This run uses the IHP SG13G2 PDK with a modified .lib file. The gates' delay, capacitance and power values were changed, so the results differ from those of the original IHP SG13G2. The other PDK files (.lef, .gds, wire RC) are unchanged.

--- src/rtl/vram_arbiter.sv ---
// vram_arbiter
//   Shares the single-port PPU VRAM between the render fetch path and the
//   CPU register-interface path. Renderer reads normally win while a frame
//   is being drawn. A one-entry CPU holding buffer plus a wait counter
//   bound how long a CPU access can be deferred.
//
// Ports
//   clk_i, rst_ni        PPU clock, asynchronous active-low reset
//   render_active_i      frame rendering in progress
//   rnd_req_i/addr_i     renderer read request (held until rnd_ack_o)
//   rnd_ack_o/data_o     one-cycle read-complete pulse, read data
//   cpu_req_i            one-cycle request pulse; cpu_we_i/addr_i/wdata_i
//                        are sampled with it
//   cpu_busy_o           buffer occupied or CPU access in flight
//   cpu_ack_o            one-cycle CPU access-complete pulse
//   cpu_rdata_o          last CPU read data, held until the next CPU read
//   vram_addr_o/we_o     VRAM address and write enable
//   vram_data_in_o       VRAM write data
//   vram_data_out_i      VRAM read data, one cycle after the address
//
// CPU buffer states
//   state        | meaning
//   BUF_EMPTY    | no CPU access waiting; a new cpu_req_i can be latched
//   BUF_PENDING  | latched CPU access waiting for a VRAM slot

module vram_arbiter #(
  parameter int ADDR_W   = 16,
  parameter int DATA_W   = 8,
  parameter int MAX_WAIT = 8
) (
  input  logic              clk_i,
  input  logic              rst_ni,
  input  logic              render_active_i,
  input  logic              rnd_req_i,
  input  logic [ADDR_W-1:0] rnd_addr_i,
  output logic              rnd_ack_o,
  output logic [DATA_W-1:0] rnd_data_o,
  input  logic              cpu_req_i,
  input  logic              cpu_we_i,
  input  logic [ADDR_W-1:0] cpu_addr_i,
  input  logic [DATA_W-1:0] cpu_wdata_i,
  output logic              cpu_busy_o,
  output logic              cpu_ack_o,
  output logic [DATA_W-1:0] cpu_rdata_o,
  output logic [ADDR_W-1:0] vram_addr_o,
  output logic              vram_we_o,
  output logic [DATA_W-1:0] vram_data_in_o,
  input  logic [DATA_W-1:0] vram_data_out_i
);

  localparam int WAIT_W = (MAX_WAIT > 1) ? $clog2(MAX_WAIT) : 1;
  localparam logic [WAIT_W-1:0] WAIT_LAST = WAIT_W'(MAX_WAIT - 1);

  typedef enum logic {
    BUF_EMPTY,
    BUF_PENDING
  } buf_state_e;

  typedef enum logic [1:0] {
    GNT_NONE,
    GNT_RND,
    GNT_CPU
  } grant_e;

  buf_state_e        buf_state_q, buf_state_d;
  logic              buf_we_q, buf_we_d;
  logic [ADDR_W-1:0] buf_addr_q, buf_addr_d;
  logic [DATA_W-1:0] buf_wdata_q, buf_wdata_d;
  logic [WAIT_W-1:0] wait_cnt_q, wait_cnt_d;
  logic              inflight_cpu_q, inflight_cpu_d;
  logic              inflight_cpu_rd_q, inflight_cpu_rd_d;
  logic              inflight_rnd_q, inflight_rnd_d;
  logic [DATA_W-1:0] cpu_rdata_q, cpu_rdata_d;

  grant_e            grant;
  logic              cpu_starved;

  assign cpu_starved = (wait_cnt_q == WAIT_LAST);

  // Grant decision. Held off while reset is asserted so a renderer request
  // cannot leak its address onto the VRAM bus during reset.
  always_comb begin
    grant = GNT_NONE;
    if (rst_ni) begin
      if ((buf_state_q == BUF_PENDING) &&
          (!render_active_i || !rnd_req_i || cpu_starved)) begin
        grant = GNT_CPU;
      end else if (rnd_req_i) begin
        grant = GNT_RND;
      end
    end
  end

  // VRAM port mux. With no grant the bus parks on the buffer address.
  always_comb begin
    vram_addr_o = buf_addr_q;
    vram_we_o   = 1'b0;
    case (grant)
      GNT_CPU: begin
        vram_addr_o = buf_addr_q;
        vram_we_o   = buf_we_q;
      end
      GNT_RND: begin
        vram_addr_o = rnd_addr_i;
      end
      default: begin
      end
    endcase
  end

  assign vram_data_in_o = buf_wdata_q;

  assign cpu_busy_o  = (buf_state_q == BUF_PENDING) | inflight_cpu_q;
  assign cpu_ack_o   = inflight_cpu_q;
  assign rnd_ack_o   = inflight_rnd_q;
  assign rnd_data_o  = vram_data_out_i;
  assign cpu_rdata_o = cpu_rdata_q;

  // CPU holding buffer and wait counter
  always_comb begin
    buf_state_d = buf_state_q;
    buf_we_d    = buf_we_q;
    buf_addr_d  = buf_addr_q;
    buf_wdata_d = buf_wdata_q;
    wait_cnt_d  = wait_cnt_q;
    case (buf_state_q)
      BUF_EMPTY: begin
        wait_cnt_d = '0;
        // cpu_busy_o also covers the ack cycle, so a request there is dropped
        if (cpu_req_i && !cpu_busy_o) begin
          buf_state_d = BUF_PENDING;
          buf_we_d    = cpu_we_i;
          buf_addr_d  = cpu_addr_i;
          buf_wdata_d = cpu_wdata_i;
        end
      end
      BUF_PENDING: begin
        if (grant == GNT_CPU) begin
          buf_state_d = BUF_EMPTY;
          wait_cnt_d  = '0;
        end else if (!cpu_starved) begin
          wait_cnt_d = wait_cnt_q + WAIT_W'(1);
        end
      end
      default: begin
        buf_state_d = BUF_EMPTY;
        wait_cnt_d  = '0;
      end
    endcase
  end

  // One-cycle in-flight flags become the acks; VRAM read data arrives in
  // the ack cycle, so a CPU read captures it at the edge ending that cycle.
  assign inflight_cpu_d    = (grant == GNT_CPU);
  assign inflight_cpu_rd_d = (grant == GNT_CPU) && !buf_we_q;
  assign inflight_rnd_d    = (grant == GNT_RND);
  assign cpu_rdata_d       = inflight_cpu_rd_q ? vram_data_out_i : cpu_rdata_q;

  always_ff @(posedge clk_i or negedge rst_ni) begin
    if (!rst_ni) begin
      buf_state_q       <= BUF_EMPTY;
      buf_we_q          <= 1'b0;
      buf_addr_q        <= '0;
      buf_wdata_q       <= '0;
      wait_cnt_q        <= '0;
      inflight_cpu_q    <= 1'b0;
      inflight_cpu_rd_q <= 1'b0;
      inflight_rnd_q    <= 1'b0;
      cpu_rdata_q       <= '0;
    end else begin
      buf_state_q       <= buf_state_d;
      buf_we_q          <= buf_we_d;
      buf_addr_q        <= buf_addr_d;
      buf_wdata_q       <= buf_wdata_d;
      wait_cnt_q        <= wait_cnt_d;
      inflight_cpu_q    <= inflight_cpu_d;
      inflight_cpu_rd_q <= inflight_cpu_rd_d;
      inflight_rnd_q    <= inflight_rnd_d;
      cpu_rdata_q       <= cpu_rdata_d;
    end
  end

endmodule

--- config.mk ---
export PLATFORM = ihp-sg13g2
export DESIGN_NAME = vram_arbiter
export DESIGN_NICKNAME = d
export VERILOG_FILES = /design/src/rtl/vram_arbiter.sv
export SDC_FILE = /design/constraint.sdc
export NUM_CORES = 1
export LEC_CHECK = 0
export CORE_MARGIN = 17
export CORE_UTILIZATION = 30
export CTS_BUF_LIST = sg13g2_buf_4 sg13g2_buf_8 sg13g2_buf_16
export DETAILED_ROUTE_END_ITERATION = 16
export DONT_BUFFER_PORTS = 1
export LIB_FILES = /design/modified/sg13g2_stdcell_typ_1p20V_25C.lib
export PLACE_DENSITY = 0.43
export SETUP_SLACK_MARGIN = 0.2
export SLEW_MARGIN = 20
export SYNTH_ARGS = -nofsm -noshare
export SYNTH_HDL_FRONTEND = slang
export SYNTH_SLANG_ARGS = --single-unit
export TNS_END_PERCENT = 100
--- constraint.sdc ---
create_clock -name clk_i -period 2.05 [get_ports clk_i]
set_input_delay 0.1025 -clock clk_i [delete_from_list [all_inputs] [get_ports clk_i]]
set_output_delay 0.1025 -clock clk_i [all_outputs]
set_load 0.02 [all_outputs]
--- ihp-sg13g2_excerpts/config.mk ---
# Some lines of ihp-sg13g2/config.mk
# The design's config.mk overrides what is set with ?=.
export DONT_USE_CELLS += \
sg13g2_lgcp_1 \
sg13g2_sighold \
sg13g2_slgcp_1 \
sg13g2_dfrbp_2
export IO_PLACER_V ?= Metal2
export IO_PLACER_H ?= Metal3
export CORE_MARGIN ?= 17.5
export PLACE_DENSITY ?= 0.65
export MIN_ROUTING_LAYER    ?= Metal2
export MAX_ROUTING_LAYER    ?= Metal5
--- ihp-sg13g2_excerpts/tech.lef ---
# Some lines of ihp-sg13g2/lef/sg13g2_tech.lef
LAYER Metal1
  TYPE ROUTING ;
  DIRECTION HORIZONTAL ;
  PITCH 0.42 ;
  WIDTH 0.16 ;
END Metal1
LAYER Metal2
  TYPE ROUTING ;
  DIRECTION VERTICAL ;
  PITCH 0.48 ;
  WIDTH 0.20 ;
END Metal2
LAYER Metal3
  TYPE ROUTING ;
  DIRECTION HORIZONTAL ;
  PITCH 0.42 ;
  WIDTH 0.20 ;
END Metal3
LAYER Metal4
  TYPE ROUTING ;
  DIRECTION VERTICAL ;
  PITCH 0.48 ;
  WIDTH 0.20 ;
END Metal4
LAYER Metal5
  TYPE ROUTING ;
  DIRECTION HORIZONTAL ;
  PITCH 0.42 ;
  WIDTH 0.20 ;
END Metal5
# Some lines of ihp-sg13g2/lef/sg13g2_stdcell.lef
SITE CoreSite
  CLASS CORE ;
  SIZE 0.48 BY 3.78 ;
END CoreSite
--- ihp-sg13g2_excerpts/setRC.tcl ---
# Some lines of ihp-sg13g2/setRC.tcl
# kohm/um and pF/um, for estimates until the routed wires are extracted.
set_layer_rc -layer Metal2 -resistance 2.53519E-03 -capacitance 1.69121E-04
set_layer_rc -layer Metal3 -resistance 1.54329E-03 -capacitance 1.82832E-04
set_layer_rc -layer Metal4 -resistance 6.31424E-04 -capacitance 1.66454E-04
set_layer_rc -layer Metal5 -resistance 6.84051E-04 -capacitance 8.57431E-05
set_wire_rc -signal -resistance 2.07259E-03 -capacitance 1.73072E-04
set_wire_rc -clock -resistance 2.48603E-03 -capacitance 1.44812E-04
--- ihp-sg13g2_excerpts/modified/cells.lib ---
/* modified .lib (not the original values) */
/* An excerpt, not the whole library; the values are the modified ones that the flow read. Cells:
   for some kinds of gate, the type with the most instances after synthesis (run 1). It also covers
   part of the worst setup path after layout (run 1). Some of that path's arcs have their delay
   table, with only the index points near the path's slews and loads. Where several tables fit an
   arc's edges, the slowest sets its delay; tables that set no delay on this path are left out.
   Further tables are examples, with their first few index points only. Other cells, attributes and
   tables are omitted. */
/* /design/modified/sg13g2_stdcell_typ_1p20V_25C.lib (modified) */
library (sg13g2_stdcell_typ_1p20V_25C) {
  delay_model : table_lookup;
  capacitive_load_unit (1,pf);
  leakage_power_unit : "1pW";
  time_unit : "1ns";
  voltage_unit : "1V";
  nom_voltage : 1.2;
  power_lut_template (POWER_7x7ds1) {
    variable_1 : input_transition_time;
    variable_2 : total_output_net_capacitance;
  }
  lu_table_template (TIMING_DELAY_7x7ds1) {
    variable_1 : input_net_transition;
    variable_2 : total_output_net_capacitance;
  }
  power_lut_template (passive_POWER_7x1ds1) {
    variable_1 : input_transition_time;
  }
  cell (sg13g2_a21oi_1) {
    area : 9.072;
    cell_leakage_power : 187.742;
    pin (Y) {
      direction : "output";
      function : "!((A1*A2)+B1)";
      timing () {
        related_pin : "A1";
        timing_sense : negative_unate;
        timing_type : combinational;
        cell_rise (TIMING_DELAY_7x7ds1) {
          index_1 ("0.0186, 0.0966, 0.174");
          index_2 ("0.001, 0.0234, 0.039");
          values ( \
            "0.0572304, 0.218018, 0.327858", \
            "0.0886303, 0.257618, 0.367975", \
            "0.105819, 0.290911, 0.402673" \
          );
        }
      }
    }
    pin (A1) {
      direction : "input";
      capacitance : 0.00256183;
    }
    pin (A2) {
      direction : "input";
      capacitance : 0.00259207;
    }
    pin (B1) {
      direction : "input";
      capacitance : 0.00244655;
    }
  }
  cell (sg13g2_and2_1) {
    area : 9.072;
    cell_leakage_power : 209.167;
    pin (X) {
      direction : "output";
      function : "(A*B)";
    }
    pin (A) {
      direction : "input";
      capacitance : 0.00241543;
    }
    pin (B) {
      direction : "input";
      capacitance : 0.00240931;
    }
  }
  cell (sg13g2_and3_1) {
    area : 12.7008;
    pin (X) {
      direction : "output";
      function : "(A*B*C)";
      timing () {
        related_pin : "A";
        timing_sense : positive_unate;
        timing_type : combinational;
        cell_fall (TIMING_DELAY_7x7ds1) {
          index_1 ("0.0186, 0.0966");
          index_2 ("0.001, 0.0234");
          values ( \
            "0.0530914, 0.103277", \
            "0.0836407, 0.135121" \
          );
        }
      }
    }
    pin (A) {
      direction : "input";
      capacitance : 0.00240893;
    }
    pin (B) {
      direction : "input";
      capacitance : 0.00238869;
    }
    pin (C) {
      direction : "input";
      capacitance : 0.00239636;
    }
  }
  cell (sg13g2_buf_1) {
    area : 7.2576;
    cell_leakage_power : 259.245;
    pin (X) {
      direction : "output";
      function : "A";
      timing () {
        related_pin : "A";
        timing_sense : positive_unate;
        timing_type : combinational;
        cell_rise (TIMING_DELAY_7x7ds1) {
          index_1 ("0.174, 0.3294, 0.6408");
          index_2 ("0.039, 0.0648, 0.108");
          values ( \
            "0.235777, 0.314907, 0.447097", \
            "0.270805, 0.349577, 0.481612", \
            "0.321329, 0.400001, 0.531545" \
          );
        }
      }
      internal_power () {
        related_pin : "A";
        rise_power (POWER_7x7ds1) {
          index_1 ("0.0186, 0.0966");
          index_2 ("0.001, 0.0234");
          values ( \
            "0.00571442, 0.00612442", \
            "0.00544305, 0.00577911" \
          );
        }
      }
    }
    pin (A) {
      direction : "input";
      capacitance : 0.00194652;
    }
  }
  cell (sg13g2_dfrbpq_1) {
    area : 48.9888;
    cell_leakage_power : 755.564;
    pin (Q) {
      direction : "output";
      function : "IQ";
      timing () {
        related_pin : "CLK";
        timing_sense : non_unate;
        timing_type : rising_edge;
        cell_fall (TIMING_DELAY_7x7ds1) {
          index_1 ("0.0186, 0.0966, 0.174");
          index_2 ("0.001, 0.0234");
          values ( \
            "0.134228, 0.181933", \
            "0.166948, 0.214762", \
            "0.188944, 0.236733" \
          );
        }
      }
    }
    pin (CLK) {
      direction : "input";
      capacitance : 0.00188338;
      internal_power () {
        rise_power (passive_POWER_7x1ds1) {
          index_1 ("0.0186, 0.0966, 0.174");
          values ( \
            "0.0110468, 0.0106605, 0.0106869" \
          );
        }
      }
    }
    pin (D) {
      direction : "input";
      capacitance : 0.000965342;
    }
    pin (RESET_B) {
      direction : "input";
      capacitance : 0.00345893;
    }
    ff (IQ,IQN) {
      clear : "RESET_B'";
      clocked_on : "CLK";
      next_state : "D";
    }
  }
  cell (sg13g2_inv_1) {
    area : 5.4432;
    cell_leakage_power : 160.658;
    pin (Y) {
      direction : "output";
      function : "!(A)";
      timing () {
        related_pin : "A";
        timing_sense : negative_unate;
        timing_type : combinational;
        cell_rise (TIMING_DELAY_7x7ds1) {
          index_1 ("0.0186, 0.0966");
          index_2 ("0.001, 0.0234, 0.039");
          values ( \
            "0.020976, 0.0865948, 0.1307", \
            "0.0406301, 0.129927, 0.175789" \
          );
        }
      }
    }
    pin (A) {
      direction : "input";
      capacitance : 0.00301082;
    }
  }
  cell (sg13g2_mux2_1) {
    area : 18.144;
    cell_leakage_power : 500.068;
    pin (X) {
      direction : "output";
      function : "(!S*A0)+(S*A1)";
      timing () {
        related_pin : "S";
        timing_sense : negative_unate;
        timing_type : combinational;
        when : "(A0 * !A1)";
        cell_fall (TIMING_DELAY_7x7ds1) {
          index_1 ("0.174, 0.3294, 0.6408");
          index_2 ("0.001, 0.0234, 0.039");
          values ( \
            "0.21066, 0.282477, 0.322151", \
            "0.243922, 0.315842, 0.355406", \
            "0.292575, 0.36452, 0.404188" \
          );
        }
      }
      internal_power () {
        related_pin : "S";
        rise_power (POWER_7x7ds1) {
          index_1 ("0.0186, 0.0966");
          index_2 ("0.001, 0.0234, 0.039");
          values ( \
            "0.00608144, 0.00633644, 0.00635486", \
            "0.00602024, 0.00626231, 0.00630144" \
          );
        }
      }
    }
    pin (A0) {
      direction : "input";
      capacitance : 0.00230786;
    }
    pin (A1) {
      direction : "input";
      capacitance : 0.00239423;
    }
    pin (S) {
      direction : "input";
      capacitance : 0.00419176;
    }
  }
  cell (sg13g2_nand3b_1) {
    area : 12.7008;
    cell_leakage_power : 196.405;
    pin (Y) {
      direction : "output";
      function : "!(!A_N*B*C)";
      timing () {
        related_pin : "A_N";
        timing_sense : positive_unate;
        timing_type : combinational;
        cell_rise (TIMING_DELAY_7x7ds1) {
          index_1 ("0.0186, 0.0966");
          index_2 ("0.001, 0.0234");
          values ( \
            "0.0450245, 0.09799", \
            "0.0724445, 0.125929" \
          );
        }
      }
    }
    pin (A_N) {
      direction : "input";
      capacitance : 0.0017336;
    }
    pin (B) {
      direction : "input";
      capacitance : 0.00231901;
    }
    pin (C) {
      direction : "input";
      capacitance : 0.00233208;
    }
  }
  cell (sg13g2_nor3_1) {
    area : 9.072;
    cell_leakage_power : 242.464;
    pin (Y) {
      direction : "output";
      function : "!(A+B+C)";
      timing () {
        related_pin : "A";
        timing_sense : negative_unate;
        timing_type : combinational;
        cell_rise (TIMING_DELAY_7x7ds1) {
          index_1 ("0.0186, 0.0966, 0.174");
          index_2 ("0.001, 0.0234, 0.039");
          values ( \
            "0.0629486, 0.225994, 0.337956", \
            "0.0839188, 0.248447, 0.360761", \
            "0.0966542, 0.26624, 0.378729" \
          );
        }
      }
    }
    pin (A) {
      direction : "input";
      capacitance : 0.00243889;
    }
    pin (B) {
      direction : "input";
      capacitance : 0.00244803;
    }
    pin (C) {
      direction : "input";
      capacitance : 0.002348;
    }
  }
  cell (sg13g2_o21ai_1) {
    area : 9.072;
    cell_leakage_power : 286.206;
    pin (Y) {
      direction : "output";
      function : "!((A1+A2)*B1)";
      timing () {
        related_pin : "A1";
        timing_sense : negative_unate;
        timing_type : combinational;
        cell_rise (TIMING_DELAY_7x7ds1) {
          index_1 ("0.0186, 0.0966");
          index_2 ("0.001, 0.0234, 0.039");
          values ( \
            "0.0461206, 0.154303, 0.228379", \
            "0.0657903, 0.176662, 0.250934" \
          );
        }
      }
    }
    pin (A1) {
      direction : "input";
      capacitance : 0.00357384;
    }
    pin (A2) {
      direction : "input";
      capacitance : 0.00354104;
    }
    pin (B1) {
      direction : "input";
      capacitance : 0.00340221;
    }
  }
  cell (sg13g2_or2_2) {
    area : 10.8864;
    cell_leakage_power : 240.41;
    pin (X) {
      direction : "output";
      function : "(A+B)";
      timing () {
        related_pin : "A";
        timing_sense : positive_unate;
        timing_type : combinational;
        cell_rise (TIMING_DELAY_7x7ds1) {
          index_1 ("0.0186, 0.0966, 0.174");
          index_2 ("0.001, 0.0468");
          values ( \
            "0.049933, 0.10364", \
            "0.0810915, 0.135375", \
            "0.102377, 0.158267" \
          );
        }
      }
    }
    pin (A) {
      direction : "input";
      capacitance : 0.00194031;
    }
    pin (B) {
      direction : "input";
      capacitance : 0.00180407;
    }
  }
}
Results with the modified .lib:
Word-level counts from Yosys, hierarchy flattened
Index checks and enable logic that the tools add are counted.
{ "word_totals": {"latch_bits": 0, "input_bits": 54, "out_inout_bits": 44, "elab_cells": 37, "ramBits": 0, "reg_bits": 40, "mem_bits_ro": 0, "n_memories": 0} }
{ "op_classes": {"reduce_logical": 10, "n_div": 0, "order_cmp": 0, "eq_ne": 4, "n_addsub": 1, "n_mux": 11, "n_bitwise": 2, "shift": 0, "n_mul": 0} }
{ "op_table": {"columns": ["operator", "n"], "rows": [
  ["2-to-1 mux 16 bit", 1],
  ["2-to-1 mux 3 bit", 2],
  ["one-hot mux 3 bit (2 select lines)", 1],
  ["logical NOT 1 bit", 4],
  ["2-to-1 mux 1 bit", 4],
  ["2-to-1 mux 2 bit", 2],
  ["adder 3 x 1 -> 3 bit (second input constant)", 1],
  ["== test 3 bit (second input constant)", 1],
  ["logical AND 1 bit", 3],
  ["inequality test 3 bit (second input constant)", 1],
  ["== test 2 x 1 -> 1 bit (second input constant)", 1],
  ["== test 2 bit (second input constant)", 1],
  ["logical OR 1 bit", 2],
  ["one-hot mux 1 bit (2 select lines)", 1],
  ["AND reduction 2 bit", 1],
  ["NOT 1 bit", 1],
  ["OR 1 bit", 1]
]} }

Logic depth before layout (Yosys ltp)
Gate-level depths: netlist (run 1).
{ "depth": {"word_depth": 9, "depth_mapped": 5, "mapped_depth_nobuf": 3} }

Worst setup path before layout (run 1)
OpenSTA, ideal clock, no wires.
{ "synth_path": {"path_type": "register -> output", "start": "reg wait_cnt_q[0]", "end": "out vram_addr_o[10]", "n_path_buf": 2, "path_stages_with_launch": 6, "t_required_ps": 1947, "arrival_time_ps": 722, "setup_slack_ps": 1225, "cell_sequence": "dfrbpq_1 > and3_1 > o21ai_1 > buf_8 > buf_16 > mux2_1"} }
{ "synth_via": {"elab_chain_cells": 7} }
{ "synth_lines": {"columns": ["element", "line_no", "rtl"], "rows": [
  ["from (decl)", "69", "logic [WAIT_W-1:0] wait_cnt_q, wait_cnt_d;"],
  ["from (signal assigned)", "175", "wait_cnt_q <= wait_cnt_d;"],
  ["== test 3 bit", "78", "assign cpu_starved = (wait_cnt_q == WAIT_LAST);"],
  ["logical OR 1 bit", "86", "(!render_active_i || !rnd_req_i || cpu_starved)) begin"],
  ["logical AND 1 bit", "85", "if ((buf_state_q == BUF_PENDING) &&"],
  ["2-to-1 mux 2 bit", "85", null],
  ["2-to-1 mux 2 bit", "84", "if (rst_ni) begin"],
  ["== test 2 x 1 -> 1 bit", null, null],
  ["via inflight_rnd_d", "72", "logic inflight_rnd_q, inflight_rnd_d;"],
  ["2-to-1 mux 16 bit", "98", "case (grant)"],
  ["to (decl)", "45", "output logic [ADDR_W-1:0] vram_addr_o,"]
]} }
The timed path passes the listed nets, and every way through them passes these cells.

Worst setup path in the final report (run 1)
{ "layout_path": {"start": "reg wait_cnt_q[1]", "end": "out vram_addr_o[13]"} }
{ "layout_via": {"elab_chain_cells": 7} }
{ "layout_lines": {"columns": ["element", "line_no"], "rows": [
  ["== test 3 bit", "78"],
  ["logical OR 1 bit", "86"],
  ["logical AND 1 bit", "85"],
  ["2-to-1 mux 2 bit", "85"],
  ["2-to-1 mux 2 bit", "84"],
  ["== test 2 x 1 -> 1 bit", "98"],
  ["2-to-1 mux 16 bit", "98"]
]} }
No other way between the ends.

Use of the excerpt's cells after synthesis (run 1)
{ "synth_cells_by_type": {"columns": ["cell_type", "n", "area_um2"], "rows": [
  ["mux2_1", 43, 780.2],
  ["dfrbpq_1", 40, 1959.6],
  ["buf_1", 9, 65.3],
  ["a21oi_1", 3, 27.2],
  ["nor3_1", 3, 27.2],
  ["inv_1", 3, 16.3],
  ["nand3b_1", 2, 25.4],
  ["and2_1", 2, 18.1],
  ["o21ai_1", 2, 18.1],
  ["and3_1", 1, 12.7],
  ["or2_2", 1, 10.9],
  ["types not in the excerpt (8)", 17, 382.8],
  ["total", 126, 3343.9]
]} }

Slew, load and delay along the final worst setup path (run 1)
With extracted wires. A load is pins plus wire; the timer also models wire resistance, so a delay can differ from the table's value at that load.
{ "layout_path_start": {"path_type": "register -> output", "launch_clock_arrival_ns": 0.2420} }
{ "layout_path_arcs": {"columns": ["cell_type", "arc", "edge_in_out", "input_wire_delay_ns", "input_transition_ns", "load_cap_pF", "cell_delay_ns"], "rows": [
  ["dfrbpq_1", "CLK to Q", "rise to fall", 0.0000, 0.0434, 0.0223, 0.1898],
  ["and3_1", "A to X", "fall to fall", 0.0002, 0.0662, 0.0039, 0.0784],
  ["o21ai_1", "A1 to Y", "fall to rise", 0.0000, 0.0221, 0.0336, 0.2029],
  ["buf_1", "A to X", "rise to rise", 0.0008, 0.2433, 0.0462, 0.2727],
  ["mux2_1", "S to X", "rise to fall", 0.0013, 0.2129, 0.0244, 0.2933]
]} }
{ "layout_capture": {"arrival_time_ns": 1.2817, "t_required_ns": 1.9475, "setup_slack_ns": 0.6658} }

Results with the modified .lib:
==> metrics.yaml, run 1 <==
status: "complete, no violations"
tns_ps: 0
arrival_ps: 1280
min_to: "cpu_ack_o$_DFF_PN0_"
ys_types: 19
fin_crit_ps: 1380
skew_ps: 4.44
synth_area_per_cell_um2: 26.5
routed_wl_mm: 6.68
post_cts.repair.setup_buffers: 0
synthesis.area_um2: 3340
fanout_violations: 0
powerDensity_nw_per_um2: 673
detail-route-antenna-nets: 0
antennaDiodeCount: 0
synth_area_leaders: "dfrbpq_1 (59%), mux2_1 (23%), buf_16 (5.4%), mux2_2 (3.6%), buf_1 (2.0%)"
cts-root-buf: "buf_4"
chipHeight_um: 140
placed_area_um2: 3120
grt_pass1_wl_mm: 9.58
clock_sinks: 40
hold_path_class: "input pin to flip-flop"
leakagePower_nw: 968
route.detailed.drc: 0
htree_num_levels: 3
clock.fmax_ghz: 0.722
vdd_drop_max_uv: 3290
multi_input_area_um2: 1100
cts_buffer_depth: 2
drtIter0Drc: 30
crit_required_ps: 1950
timing_worst_setup_path_type: "flip-flop to output pin"
fin_util: 0.361
grtUsageTotal: 0.0479
seqCellArea_um2: 1960
post_drt_via_cell_ratio: 6.09
grt_max_degree: 41
pin_count: 98
final_area_um2: 3870
rows: 27
r2r_end: "vram_data_in_o[7]$_DFFE_PN0P_"
setup_viol: 0
r2r_cells: 5
tightest_slew_ps: 243
rsz0062_at_grt: "no"
initial_core_util: 0.312
drive_above_1_share: 0.101
wl_per_cell_um: 39.5
holdPathStages: 2
fp.coreArea_um2: 10700
path_max_fanout: 8
slew_headroom: 0.903
fillCellCount: 654
routabilityCongestion: 0.537
clock_latency_ps: 240
finalNetCount: 225
numCtsBuffers: 9
die_area_um2: 19500
antenna_found_initial: 0
hold_viol: 0
r2r_slack_ps: 880
hpwl_mm: 4.68
end_kind: "output pin"
taps: 0
netlist.area_leader.share: 0.586
synth_top_area_cell: "dfrbpq_1"
portBuffers: 0
grt_pass1_vias: 1176
overflow: 0
drv_slew: 0
cts_tree: "built"
synthCells: 126
vias: 1029
start_kind: "flip-flop"
seq_area_frac_synth: 0.586
synth-seq-cells: 40
yosysWarnings: 1
synth_nets: 180
finalCritPeriodShare: 0.675
clk_transition_reported_paths_ps: 40
die_w_um: 140
dr.pass1.iters: 2
reg2reg_from: "cpu_ack_o$_DFF_PN0_"
hold_start: "rnd_req_i"
cap_violations: 0
area_delta_synth_final_pct: 15.7
placed cells by master (no fill, tap or decap), types with 2 or more instances in the layout:
cell type / count
dfrbpq_1: 40
o21ai_1: 2
nand3_1: 2
nand3b_1: 2
inv_1: 3
nor3_1: 3
dlygate4sd3_1: 35
and2_1: 2
mux2_1: 43
buf_1: 13
mux2_2: 6
buf_4: 9
a21oi_1: 3
power by group:
group,switching (W),internal (W),total [W]
sequential,0.000235,0.00156,0.00179
combinational,0.000247,0.000269,0.000516
clock,0.000137,0.000160,0.000298
total,0.000619,0.00199,0.00261
stage by stage:
step	worst slack, ps	instances	total power (W)	hold slack, ps
finish	666	169	0.00261	87.7
global route	492	169	0.00275	81.6
CTS	612	162	0.00265	77.0
detailed placement	854	118	0.00229	201
global placement	901	118	0.00228	200
floorplan	1230	126	0.00225	187
worst max path at each step:
| stage | start | to | depth (start not counted) |
|---|---|---|---|
| floorplan | wait_cnt_q[0]$_DFFE_PN0P_ | vram_addr_o[10] | 5 |
| global placement | cpu_ack_o$_DFF_PN0_ | vram_data_in_o[6]$_DFFE_PN0P_ | 5 |
| detailed placement | cpu_ack_o$_DFF_PN0_ | vram_data_in_o[6]$_DFFE_PN0P_ | 5 |
| CTS | wait_cnt_q[1]$_DFFE_PN0P_ | vram_addr_o[10] | 4 |
| global route | wait_cnt_q[1]$_DFFE_PN0P_ | vram_addr_o[9] | 4 |
| finish | wait_cnt_q[1]$_DFFE_PN0P_ | vram_addr_o[13] | 4 |
layout make-up:
type | count | share of cell area
multi-input cells | 69 | 0.284
clock buffers | 9 | 0.0338
inverters | 3 | 0.00422
flip-flops and latches | 40 | 0.506
repair buffers | 48 | 0.172
cell families after synthesis:
family                 synth area share
DFF                               0.586
buffers and inverters            0.0857
AOI/OAI and AO/OA                0.0179
and+or+nand+nor                  0.0412
muxes                             0.269
cells in the mapped netlist:
library cell	n
nand2_1	1
buf_1	9
nor2b_1	1
nand3_1	2
and2_1	2
a21oi_1	3
nand3b_1	2
buf_16	4
nor3_1	3
and3_1	1
or2_2	1
or2_1	1
a21oi_2	1
inv_1	3
mux2_1	43
dfrbpq_1	40
buf_8	1
mux2_2	6
o21ai_1	2
metal layers:
metal	routed length (µm)	track usage	share of wire	up-vias
Metal1	-	-	-	554
Metal2	3650	0.122	0.55	475
Metal3	3030	0.0756	0.45	0
Metal4	0	0	0	0
Metal5	0	0	0	-
flip-flops by register name, indices dropped and copies added (netlist names):
signal and count:
rnd_ack_o 1, vram_data_in_o 8, buf_we_q 1, buf_state_q 1, buf_addr_q 16, inflight_cpu_rd_q 1
cpu_rdata_o 8, cpu_ack_o 1, wait_cnt_q 3
what timing repair did:
action | in CTS | in global routing
endpoints found under the hold margin | 73 | 0
hold buffers | 35 | 0
resized for setup | 0 | 0
critical path, cell delays in order, from the launching register on:
cell	delay (ps)
dfrbpq_1	190
and3_1	80
o21ai_1	200
buf_1	270
mux2_1	290
Power figures use the tool's default switching activity.
==> inputs of run 2 (changes only) <==
--- a/config.mk
+++ b/config.mk
@@ -5,13 +5,14 @@
 export SDC_FILE = /design/constraint.sdc
 export NUM_CORES = 1
 export LEC_CHECK = 0
+export ABC_AREA = 1
 export CORE_MARGIN = 17
 export CORE_UTILIZATION = 30
 export CTS_BUF_LIST = sg13g2_buf_4 sg13g2_buf_8 sg13g2_buf_16
 export DETAILED_ROUTE_END_ITERATION = 16
 export DONT_BUFFER_PORTS = 1
 export LIB_FILES = /design/modified/sg13g2_stdcell_typ_1p20V_25C.lib
-export PLACE_DENSITY = 0.43
+export PLACE_DENSITY = 0.44
 export SETUP_SLACK_MARGIN = 0.2
 export SLEW_MARGIN = 20
 export SYNTH_ARGS = -nofsm -noshare
==> constraint.sdc (replaced) <==
create_clock -name clk_i -period 1.1 [get_ports clk_i]
set_input_delay 0.055 -clock clk_i [delete_from_list [all_inputs] [get_ports clk_i]]
set_output_delay 0.055 -clock clk_i [all_outputs]
set_load 0.02 [all_outputs]
Results with the modified .lib:
==> run 2 against run 1 <==
  * The flow now finishes with violations (fanout limit)
  * Utilization is 3.6 points higher
  * Flip-flop and latch count stayed put
  * Synthesized cell count is 71% higher
  * Hold slack worse by 74 ps
  * Via count is 35% higher
  * Combinational power is 120% higher
  * Critical path depth is 3 higher
  * Largest cell class unchanged
==> metrics.yaml, run 2 <==
vias: 1394
drtIter0Drc: 79
area_delta_synth_final_pct: 25.1
crit_path_cell_trace: "nand3_1 -> nand2_2 -> nand2_2 -> nand2_2 -> buf_8 -> nand2_2 -> nand2_2"
grt_pass1_vias: 1436
clock.fmax_ghz: 1.09
p_total_w: 0.00498
rows: 27
cts-root-buf: "buf_4"
ys_types: 15
antennaDiodeCount: 0
final_cell_mix: "dfrbpq_1 (38), nand2_2 (36), dlygate4sd3_1 (34)"
wl_per_cell_um: 28.0
cts_tree: "built"
finalNetCount: 321
yosysWarnings: 1
tightest_slew_ps: 188
seq_area_frac_synth: 0.568
fin_crit_ps: 917
synthesis.area_um2: 3450
dp_slack_ps: 251
routabilityCongestion: 0.498
synthCells: 216
timing_worst_setup_path_type: "flip-flop to output pin"
synth_common_cells: "nand2_1 (55), dfrbpq_1 (40), inv_1 (29)"
dr_wl_metal3_mm: 3.31
violations: "fanout limit"
crit_top_cell: "nand2_2"
arrival_ps: 860
synth_top_area_cell: "dfrbpq_1"
vdd_drop_max_uv: 8850
powerDensity_nw_per_um2: 1150
start_kind: "flip-flop"
hold_viol: 0
critPathSlowestCell: "dfrbpq_2"
largest_register_ffs: 16
antenna_found_initial: 0
max_stage_delay_ps: 170
crit_required_ps: 1040
ys.flop_type: "dfrbpq_1"
initial_core_util: 0.317
drt-metal2-wl_mm: 4.09
skew_ps: 4.58
finalCritPeriodShare: 0.833
fanout_violations: 1
synth_nets: 270
numPlacedInstances: 214
route.detailed.drc: 0
placed_area_um2: 3390
taps: 0
synth_area_leaders: "dfrbpq_1 (57%), nand2_1 (12%), o21ai_1 (6.6%), nand3_1 (4.7%), inv_1 (4.6%)"
die_area_um2: 19900
drive_above_1_share: 0.223
htree_num_levels: 3
grt_max_degree: 43
setup_viol: 0
largest-register: "buf_addr_q"
fin_ws_ps: 183
hpwl_mm: 5.38
dr.pass1.iters: 4
detail-route-antenna-nets: 0
rsz0062_at_grt: "yes"
portBuffers: 0
chipHeight_um: 141
slew_headroom: 0.925
path_max_fanout: 8
fin_cells: 265
synth_area_per_cell_um2: 16.0
fp.coreArea_um2: 10900
die_w_um: 141
synth-seq-cells: 40
final_area_um2: 4310
multi_input_area_um2: 1240
hold_path_class: "input pin to flip-flop"
drv_slew: 0
netlist.area_leader.share: 0.568
post_drt_via_cell_ratio: 5.26
final_common_cell: "dfrbpq_1"
status: "complete, but fails checks"
cts_buffer_depth: 2
end_kind: "output pin"
grt_pass1_wl_mm: 10.8
numCtsBuffers: 9
leakagePower_nw: 919
cap_violations: 0
dr_wl_metal4_um: 20
yosysMostFrequentCell: "nand2_1"
clock_sinks: 40
overflow: 0
tns_ps: 0
routed_wl_mm: 7.42
fillCellCount: 685
clk_transition_reported_paths_ps: 40
seqCellArea_um2: 1960
grtUsageTotal: 0.0515
clock_latency_ps: 240
pin_count: 98
[run 2: changes by cell type in the layout (fill, tap and decap cells not counted), sizes merged, moves of 3 or more]
cell / delta
a21oi: -4
buf: +11
inv: +27
mux2: -41
nand2: +66
nand3: +16
nor2: +5
nor2b: +3
nor3: -3
o21ai: +23
[run 2: worst max-delay path, delay by kind of cell (launching register included)]
| family | cells | cell delay (ps) |
|---|---|---|
| and+or+nand+nor | 6 | 340 |
| DFF | 1 | 170 |
| buffers and inverters | 1 | 100 |
[run 2: per-stage QoR]
stage	hold slack (ps)	util
after global routing	2.37	0.397
after floorplan	139	-
after detailed placement	110	0.312
after CTS	-94.2	0.388
final	13.3	0.397
after global placement	110	0.312
[run 2: area by class of cell]
cell class	instances	share of cell area
multi-input combinational	128	0.287
inverter	30	0.0383
sequential	40	0.455
timing repair buffer	58	0.190
clock buffer	9	0.0303
[run 2: cells by family after synthesis]
| family | count (synthesis) | share of synthesized area |
|---|---|---|
| DFF | 40 | 0.568 |
| muxes | 8 | 0.0421 |
| buffers and inverters | 48 | 0.0994 |
| and+or+nand+nor | 95 | 0.225 |
| AOI/OAI and AO/OA | 25 | 0.0658 |
[run 2: final timing paths]
kind	slack [ps]	depth (start not counted)	to	start
max	180	7	vram_addr_o[8]	wait_cnt_q[0]$_DFFE_PN0P_
min	10	3	buf_addr_q[0]$_DFFE_PN0P_	cpu_req_i
max reg2reg	340	6	vram_data_in_o[5]$_DFFE_PN0P_	cpu_ack_o$_DFF_PN0_
min reg2reg	230	1	inflight_cpu_rd_q$_DFF_PN0_	buf_we_q$_DFFE_PN0P_
max in group asynchronous	520	2	buf_addr_q[5]$_DFFE_PN0P_	rst_ni
min in group asynchronous	540	2	vram_data_in_o[4]$_DFFE_PN0P_	rst_ni
[run 2: timing repair]
| action | in CTS | in global routing |
|---|---|---|
| hold buffers | 33 | 2 |
| setup buffers | 4 | 3 |
| setup endpoints to repair | 16 | 27 |
| pin swaps | 1 | 1 |
| resized for setup | 33 | 4 |
| hold endpoints to repair | 75 | 40 |
[run 2: power by group]
group / internal [W] / total [W] / switching [W]
sequential: 0.00286 / 0.00329 / 0.000426
combinational: 0.000458 / 0.00112 / 0.000663
clock: 0.000298 / 0.000572 / 0.000273
total: 0.00362 / 0.00498 / 0.00136
[run 2: metal layers]
metal	vias up	part of all wire	global-route usage
Metal1	792	-	-
Metal2	596	0.55	0.131
Metal3	6	0.45	0.0805
Metal4	0	0.0027	0
Metal5	-	0	0
==> inputs of run 3 (changes only) <==
==> constraint.sdc (replaced) <==
create_clock -name clk_i -period 0.8 [get_ports clk_i]
set_input_delay 0.04 -clock clk_i [delete_from_list [all_inputs] [get_ports clk_i]]
set_output_delay 0.04 -clock clk_i [all_outputs]
set_load 0.02 [all_outputs]
Results with the modified .lib:
==> run 3 against run 2 <==
  * The flow finishes with violations (hold timing, setup timing)
  * Combinational power rose by 93%
  * Sequential power grew 38%
  * Largest power group unchanged
  * Utilization increased by 4.1 points
  * Wire length up 0.39%
  * Die area unchanged
  * Largest cell class unchanged
  * Via count grew 3.3%
==> metrics.yaml, run 3 (same netlist as run 2, synthesis figures left out) <==
status: "complete, but fails checks"
violations: "hold timing, setup timing"
setup_viol: 34
path_max_fanout: 7
final_cell_mix: "nand2_2 (50), dfrbpq_1 (35), inv_1 (33), dlygate4sd3_1 (33), o21ai_1 (25)"
max_stage_delay_ps: 170
hold_path_class: "input pin to async pin"
fp.coreArea_um2: 10900
fanout_violations: 0
numCtsBuffers: 9
crit_required_ps: 760
placed_area_um2: 3450
end_kind: "output pin"
whs_ps: -118
final_area_um2: 4760
taps: 0
route.detailed.drc: 0
overflow: 0
vias: 1440
arrival_ps: 860
finalCritPeriodShare: 1.12
powerDensity_nw_per_um2: 1580
htree_num_levels: 3
start_kind: "flip-flop"
cts_buffer_depth: 2
leakagePower_nw: 893
routed_wl_mm: 7.45
rsz0062_at_grt: "yes"
slew_headroom: 0.937
cts_tree: "built"
largest-register: "buf_addr_q"
drtIter0Drc: 45
fin_crit_ps: 896
wl_per_cell_um: 27.0
dr.pass1.iters: 4
grt_max_degree: 43
crit_path_cell_trace: "nand3_1 -> nand2_2 -> nand2_2 -> nand2_2 -> buf_8 -> nand2_2 -> nand2_2"
drv_slew: 0
postCtsHoldBufs: 33
hpwl_mm: 5.35
detail-route-antenna-nets: 0
timing_worst_setup_path_type: "flip-flop to output pin"
cap_violations: 0
die_w_um: 141
grt_pass1_wl_mm: 11.5
clk_transition_reported_paths_ps: 50
initial_core_util: 0.317
clock_latency_ps: 240
chipHeight_um: 141
fin_ws_ps: -96.1
fin_cells: 276
portBuffers: 0
finalNetCount: 325
crit_top_cell: "nand2_2"
antenna_found_initial: 0
cts-root-buf: "buf_4"
die_area_um2: 19900
fillCellCount: 651
clock_sinks: 40
drive_above_1_share: 0.322
clock.fmax_ghz: 1.12
tightest_slew_ps: 157
hold_viol: 41
post_drt_via_cell_ratio: 5.22
pin_count: 98
rows: 27
critPathSlowestCell: "dfrbpq_2"
vdd_drop_max_uv: 28200
grt_pass1_vias: 1664
area_delta_synth_final_pct: 37.9
grtUsageTotal: 0.0532
final_common_cell: "nand2_2"
skew_ps: 6.00
numPlacedInstances: 215
largest_register_ffs: 16
antennaDiodeCount: 0
routabilityCongestion: 0.534
[run 3: changes by cell type in the layout (fill, tap and decap cells not counted), moves of 4 or more]
| cell | previous run | this run |
|---|---|---|
| nand2_1 | 31 | 17 |
| inv_1 | 29 | 33 |
| buf_8 | 2 | 9 |
| buf_16 | 1 | 6 |
| nand2_2 | 36 | 50 |
| buf_2 | 6 | 1 |
[run 3: area by class of cell]
| class | instances | area [µm²] | area share |
|---|---|---|---|
| clock buffers | 9 | 131 | 0.0275 |
| repair buffers | 62 | 1140 | 0.240 |
| multi-input cells | 128 | 1300 | 0.272 |
| clock inverters | 7 | 38.1 | 0.00801 |
| flip-flops and latches | 40 | 1970 | 0.414 |
| inverters | 30 | 181 | 0.0382 |
[run 3: layer usage]
layer   wire, µm  GRT usage
Metal5         0          0
Metal4        30   0.000465
Metal3      3440     0.0883
Metal2      3980      0.129
[run 3: final timing paths]
check | startpoint | end | slack, ps | cells after the start
max | wait_cnt_q[0]$_DFFE_PN0P_ | vram_addr_o[5] | -100 | 7
min | rst_ni | vram_data_in_o[5]$_DFFE_PN0P_ | -120 | 0
max reg2reg | buf_state_q$_DFF_PN0_ | buf_addr_q[2]$_DFFE_PN0P_ | -30 | 7
min reg2reg | buf_we_q$_DFFE_PN0P_ | inflight_cpu_rd_q$_DFF_PN0_ | 220 | 1
max in group asynchronous | rst_ni | wait_cnt_q[1]$_DFFE_PN0P_ | 880 | 0
min in group clk_i | cpu_req_i | buf_addr_q[14]$_DFFE_PN0P_ | -10 | 3
[run 3: through the flow]
step | setup TNS, ps | worst slack, ps | power [W] | util
floorplan | 0 | 190 | 0.00560 | -
global placement | 0 | 73.2 | 0.00587 | 0.317
detailed placement | 0 | 48.3 | 0.00588 | 0.317
CTS | -1540 | -102 | 0.00750 | 0.431
global route | -4290 | -181 | 0.00795 | 0.437
finish | -1570 | -96.1 | 0.00752 | 0.437
[run 3: worst max-delay path: cells and delay by family, from the launching register on]
| family | cells | cell delay (ps) |
|---|---|---|
| buf+inv | 1 | 100 |
| flops | 1 | 170 |
| simple gates | 6 | 340 |
[run 3: timing repair]
action	4_1_cts	5_1_grt
pin swaps	5	4
setup buffers	10	2
endpoints found under the hold margin	73	41
endpoints found under the setup margin	48	58
resized for setup	69	13
[run 3: report_power, final]
part           switching, W  total (W)  internal, W
logic               0.00105    0.00216      0.00112
clock network      0.000403   0.000833     0.000429
registers          0.000582    0.00453      0.00394
